$ cat src/rtl/dispatch_credit_ctrl.sv
// Credit tracking and in-order lane acceptance for the 3-wide dispatch stage,
// with a fixed dispatch-blocking recovery window after a mispredict squash.
module dispatch_credit_ctrl #(
  parameter int ROB_SIZE       = 32,
  parameter int RS_SIZE        = 16,
  parameter int SQ_SIZE        = 8,
  parameter int PR_FREE        = 32,
  parameter int RECOVER_CYCLES = 2
) (
  input  logic                               clock,
  input  logic                               reset,
  input  logic [2:0]                         dis_valid,
  input  logic [2:0]                         dis_needs_pr,
  input  logic [2:0]                         dis_is_store,
  input  logic [2:0]                         dis_taken,
  input  logic [1:0]                         rob_release,
  input  logic [1:0]                         rs_release,
  input  logic [1:0]                         sq_release,
  input  logic [1:0]                         pr_release,
  input  logic                               squash,
  input  logic [$clog2(SQ_SIZE+1)-1:0]       sq_free_in,
  input  logic [$clog2(PR_FREE+1)-1:0]       pr_free_in,
  output logic [2:0]                         d_stall,
  output logic [2:0]                         dis_fire,
  output logic [$clog2(ROB_SIZE+1)-1:0]      rob_credit,
  output logic [$clog2(RS_SIZE+1)-1:0]       rs_credit,
  output logic [$clog2(SQ_SIZE+1)-1:0]       sq_credit,
  output logic [$clog2(PR_FREE+1)-1:0]       pr_credit,
  output logic                               recovering
);

  localparam int ROB_W = $clog2(ROB_SIZE + 1);
  localparam int RS_W  = $clog2(RS_SIZE + 1);
  localparam int SQ_W  = $clog2(SQ_SIZE + 1);
  localparam int PR_W  = $clog2(PR_FREE + 1);
  localparam int CNT_W = (RECOVER_CYCLES > 1) ? $clog2(RECOVER_CYCLES) : 1;

  typedef enum logic {RUN, RECOVER} state_t;

  state_t           state_q;
  logic [CNT_W-1:0] cnt_q;
  logic [ROB_W-1:0] rob_q, rob_d;
  logic [RS_W-1:0]  rs_q,  rs_d;
  logic [SQ_W-1:0]  sq_q,  sq_d;
  logic [PR_W-1:0]  pr_q,  pr_d;

  int   cum_slot, cum_sq, cum_pr;
  int   need_slot, need_sq, need_pr;
  logic blocked, dropped;

  function automatic int clamp_credit(input int value, input int max_value);
    return (value > max_value) ? max_value : value;
  endfunction

  // Walk lanes oldest-first; cum_* hold the resources claimed by accepted older lanes.
  always_comb begin
    d_stall   = 3'b000;
    dis_fire  = 3'b000;
    blocked   = 1'b0;
    dropped   = 1'b0;
    cum_slot  = 0;
    cum_sq    = 0;
    cum_pr    = 0;
    need_slot = 0;
    need_sq   = 0;
    need_pr   = 0;
    if (squash || state_q == RECOVER) begin
      d_stall = 3'b111;
    end else begin
      for (int i = 2; i >= 0; i--) begin
        if (blocked) begin
          d_stall[i] = 1'b1;
        end else if (!dropped && dis_valid[i]) begin
          need_slot = cum_slot + 1;
          need_sq   = cum_sq + (dis_is_store[i] ? 1 : 0);
          need_pr   = cum_pr + (dis_needs_pr[i] ? 1 : 0);
          if (need_slot <= int'(rob_q) && need_slot <= int'(rs_q) &&
              need_sq <= int'(sq_q) && need_pr <= int'(pr_q)) begin
            dis_fire[i] = 1'b1;
            cum_slot    = need_slot;
            cum_sq      = need_sq;
            cum_pr      = need_pr;
            dropped     = dis_taken[i];
          end else begin
            blocked    = 1'b1;
            d_stall[i] = 1'b1;
          end
        end
      end
    end
  end

  // Squash reloads credits and discards that cycle's releases; otherwise consume and release.
  always_comb begin
    if (squash) begin
      rob_d = ROB_W'(ROB_SIZE);
      rs_d  = RS_W'(RS_SIZE);
      sq_d  = sq_free_in;
      pr_d  = pr_free_in;
    end else begin
      rob_d = ROB_W'(clamp_credit(int'(rob_q) - cum_slot + int'(rob_release), ROB_SIZE));
      rs_d  = RS_W'(clamp_credit(int'(rs_q) - cum_slot + int'(rs_release), RS_SIZE));
      sq_d  = SQ_W'(clamp_credit(int'(sq_q) - cum_sq + int'(sq_release), SQ_SIZE));
      pr_d  = PR_W'(clamp_credit(int'(pr_q) - cum_pr + int'(pr_release), PR_FREE));
    end
  end

  always_ff @(posedge clock or negedge reset) begin
    if (!reset) begin
      state_q <= RUN;
      cnt_q   <= '0;
      rob_q   <= ROB_W'(ROB_SIZE);
      rs_q    <= RS_W'(RS_SIZE);
      sq_q    <= SQ_W'(SQ_SIZE);
      pr_q    <= PR_W'(PR_FREE);
    end else begin
      rob_q <= rob_d;
      rs_q  <= rs_d;
      sq_q  <= sq_d;
      pr_q  <= pr_d;
      if (squash) begin
        state_q <= RECOVER;
        cnt_q   <= CNT_W'(RECOVER_CYCLES - 1);
      end else if (state_q == RECOVER) begin
        if (cnt_q == '0) state_q <= RUN;
        else             cnt_q   <= cnt_q - CNT_W'(1);
      end
    end
  end

  assign rob_credit = rob_q;
  assign rs_credit  = rs_q;
  assign sq_credit  = sq_q;
  assign pr_credit  = pr_q;
  assign recovering = (state_q == RECOVER);

endmodule

$ cat config.mk
export PLATFORM = ihp-sg13g2
export DESIGN_NAME = dispatch_credit_ctrl
export DESIGN_NICKNAME = d
export VERILOG_FILES = /design/src/rtl/dispatch_credit_ctrl.sv
export SDC_FILE = /design/constraint.sdc
export NUM_CORES = 1
export LEC_CHECK = 0
export BUFFER_PORTS_ARGS = -buffer_cell sg13g2_buf_2
export CAP_MARGIN = 20
export CORE_MARGIN = 20
export CORE_UTILIZATION = 53
export CTS_CLUSTER_DIAMETER = 80
export CTS_CLUSTER_SIZE = 5
export DETAILED_ROUTE_END_ITERATION = 10
export GPL_TIMING_DRIVEN = 0
export PLACE_DENSITY = 0.75
export RECOVER_POWER = 50
export SLEW_MARGIN = 20
export SYNTH_ARGS = -nofsm -noshare
export SYNTH_HDL_FRONTEND = slang
export SYNTH_SLANG_ARGS = --single-unit
$ cat constraint.sdc
create_clock -name clock -period 3.06 [get_ports clock]
set_clock_uncertainty 0.05 [all_clocks]
set_input_delay 0.306 -clock clock [delete_from_list [all_inputs] [get_ports clock]]
set_output_delay 0.306 -clock clock [all_outputs]
set_load 0.01 [all_outputs]
==> summary.md <==
| Metric | Value |
|---|---|
| CP max FO | 7 |
| Critical path class | flip-flop to flip-flop |
| Max clock buf depth | 2 |
| Initial antenna violation count | 0 |
| CTS tree | done |
| Yosys top cell area share | 0.210 |
| Crit-path cells | buf_8 > nor3_2 > buf_2 > buf_8 > nand4_1 > nand4_1 > buf_2 > nor2_2 > a221oi_1 > or3_1 > nand3_1 > buf_4 > buf_8 > a21oi_2 > nand4_1 > buf_2 > and2_1 > buf_2 > nor3_2 > o21ai_1 > a221oi_1 > nand4_1 > buf_2 > a21oi_1 |
| RSZ-0062 raised after global routing | yes |
| Place WS | -0.551 ns |
| Synthesized area | 5360 um^2 |
| Die Ht | 141 um |
| Pre-Repair DR Iteration Count | 4 |
| Most common cell after layout, fill and taps aside | buf_1 |
| Avg Vias per Cell | 6.31 |
| CP Launch Point | pr_credit[2]$_DFF_PN0_ |
| Htree depth | 2 |
| All-Layer GR Usage | 0.0893 |
| Area occupied by multi-input gates | 3880 um^2 |
| Crit. End Element | flip-flop |
| Tapcell Cnt | 0 |
| Final worst slack | -0.0136 ns |
| FF-to-FF Start | pr_credit[2]$_DFF_PN0_ |
| Final cell count without fillers | between 500 and 600 |
| Fin. Hold Viols | 0 |
| Fin. max-slew vios | 0 |
| Critical path arrival | 3.10 ns |
| Final net count | 631 |
| Post-Synthesis Cells | 449 |
| Clk slew on worst S/H paths | 0.05 ns |
| Clock root cell | buf_4 |
| Starting Density | 0.566 |
| CP max stage delay | 0.22 ns |
| Core area | ~9500 um^2 |
| Die W | about 140 um |
| Final ANT Viol Nets | 0 |
| Gr ovfl total | 0 |
| Vias | 3767 |
| FP Rows | 25 |
| CP required | ~3.1 ns |
| Least-Margin Pin Slew | 0.253 ns |
| Avg Cell Area, Syn | 11.9 um^2 |
| Ant diodes | 0 |
| Post-synth top flop | dfrbpq_1 |
| Worst setup endpoint | rob_credit[1]$_DFF_PN0_ |
| Die ar. | between 15000 and 20000 um^2 |
| Area delta synth->final | 27.9% |
| Initial drt markers | 242 |
| Final HPWL DP | 10500 um |
| Status | finished with violations |
| Post-synthesis sequential area ratio | 0.210 |
| Core Util, Final | 0.724 |
| Leakage | 201 nW |
| Fillers | a little under 500 |
| Failing checks | setup timing |
| Per-cell routed wire length | about 24 um |
| Hold Crit Class | primary input to flip-flop |
| Max-fanout violation count | 0 |
| Yosys top cell by area | dfrbpq_1 |
| Register bit total from synthesis | 23 |
| Fin crit share | 1.00 |
| FF+latch area | 1130 um^2 |
| Worst r2r path cells | 24 |
| R2R setup slack | -0.01 ns |
| Routability Congestion | roughly 0.52 |
| Max Cap Viol | 0 |
| Largest net degree at the start of global routing | 9 |
| Synth area leaders | dfrbpq_1 (21%), o21ai_1 (6.3%), xnor2_1 (6.0%), a21oi_1 (5.2%), nand3_1 (5.2%) |
| Number of CTS-inserted buffers | 5 |
| CP dominant cell by count | buf_2 |
| Slowest-stage cell, CP | a221oi_1 |
| # IOs | 61 |
| Max_slew headroom | 0.899 |
| Worst-Skew Late Latency | between 0.15 and 0.2 ns |
| Post-Syn Nets | 482 |
| Pwr dens | 282 nW/um^2 |
| Layout cell share with drive strength beyond 1 | 0.223 |
| Fin crit period | approximately 3.1 ns |
| Most frequent cells in the layout | buf_1 (85), buf_2 (69), nand2_1 (38), o21ai_1 (37), inv_1 (36) |
| Synth cell types | 35 |
| Ys Warns | 1 |
| Critical R2R Capture | rob_credit[1]$_DFF_PN0_ |
| Number of clock sinks | 23 |
| PortBufs | 56 |
| Max IR drop VDD | 4010 uV |
| DRT Wirelength | 14500 um |
| Inst Count DP | 518 |
| Startpoint Class | flip-flop |
| Drc violations | 0 |
| # setup viols final | 3 |
| Vias in the first global route | 3318 |
| First-pass GRT wire length | roughly 20000 um |
| Maximum operating frequency | ~330 MHz |
-- stage by stage --
step / total power, mW / setup TNS [ns] / area [um^2] / hold slack (ns)
6_report: 1.94 / -0.0301 / 6860 / 0.188
5_1_grt: 2.05 / -2.12 / 6860 / 0.174
4_1_cts: 1.72 / 0 / 6290 / 0.180
3_5_place_dp: 1.51 / -6.98 / 5970 / 0.252
3_3_place_gp: 1.47 / -1.45 / 5870 / 0.229
2_1_floorplan: 1.26 / 0 / 5360 / 0.219
-- final cells by class --
type / count / share of cell area
Inverter: 35 / 0.0278
Clock inverter: 1 / 0.000793
Sequential cell: 23 / 0.165
Multi-Input combinational cell: 362 / 0.566
Buffer: 28 / 0.0484
Timing Repair Buffer: 143 / 0.182
Clock buffer: 5 / 0.0106
-- logic make-up after synthesis --
kind of cell	share of synthesized area
AOI/OAI and AO/OA	0.225
muxes	0.0372
buffers and inverters	0.0941
xor gates and xnor gates	0.0812
and+or+nand+nor	0.353
DFF	0.210
-- sequential cells by signal, summed over array words and instances (netlist names) --
signal      flops
pr_credit       6
rob_credit      6
rs_credit       5
sq_credit       4
cnt_q           1
recovering      1
-- Yosys cell counts, types with 3 or more instances --
library cell  count
nand3b_1          4
nand3_1          31
buf_1            11
mux2_1           11
xor2_1            8
nor2b_1          10
a221oi_1         16
or2_1             6
dfrbpq_1         23
a22oi_1          11
buf_8             3
inv_1            35
or3_1             6
xnor2_1          22
a21oi_1          31
and2_1           21
o21ai_1          37
a21o_1           13
buf_2            10
nand4_1          14
nor2_1           34
nand2_1          38
nand2b_1         10
a21oi_2           4
and3_1            3
nor3_1           14
buf_4             5
nor4_1            7
-- power breakdown --
part           internal [mW]  switching [mW]
sequential             0.488          0.0399
combinational          0.594           0.682
clock                 0.0614          0.0710
-- worst min-delay path by stage --
stage / startpoint / to / slack, ns / depth (start not counted)
6_report: pr_free_in[5] / pr_credit[5]$_DFF_PN1_ / 0.19 / 2
5_1_grt: pr_free_in[5] / pr_credit[5]$_DFF_PN1_ / 0.17 / 2
4_1_cts: pr_free_in[5] / pr_credit[5]$_DFF_PN1_ / 0.18 / 2
3_5_place_dp: cnt_q$_DFFE_PN0P_ / cnt_q$_DFFE_PN0P_ / 0.25 / 2
3_3_place_gp: cnt_q$_DFFE_PN0P_ / cnt_q$_DFFE_PN0P_ / 0.23 / 2
2_1_floorplan: cnt_q$_DFFE_PN0P_ / cnt_q$_DFFE_PN0P_ / 0.22 / 2
-- worst max-delay path: cells and delay by family (launching register included) --
family / cells / cell delay, ns
AO/OA/AOI/OAI: 5 / 0.67
buffers and inverters: 9 / 0.96
flip-flops: 1 / 0.20
AND/OR/NAND/NOR: 10 / 1.07
-- routing by layer --
layer	track usage	wire length, um	vias to the layer above	part of all wire
Metal1	-	-	1895	-
Metal2	0.227	7640	1709	0.53
Metal3	0.139	6040	163	0.42
Metal4	0.00191	825	0	0.057
Metal5	0	0	-	0
-- timing repair --
action                     4_1_cts  5_1_grt
pin swaps                       17       54
resized for setup               13       39
hold buffers                     0        0
setup buffers                   24       50
setup endpoints to repair       20       21
hold endpoints to repair         0        0
Power figures use the tool's default switching activity.
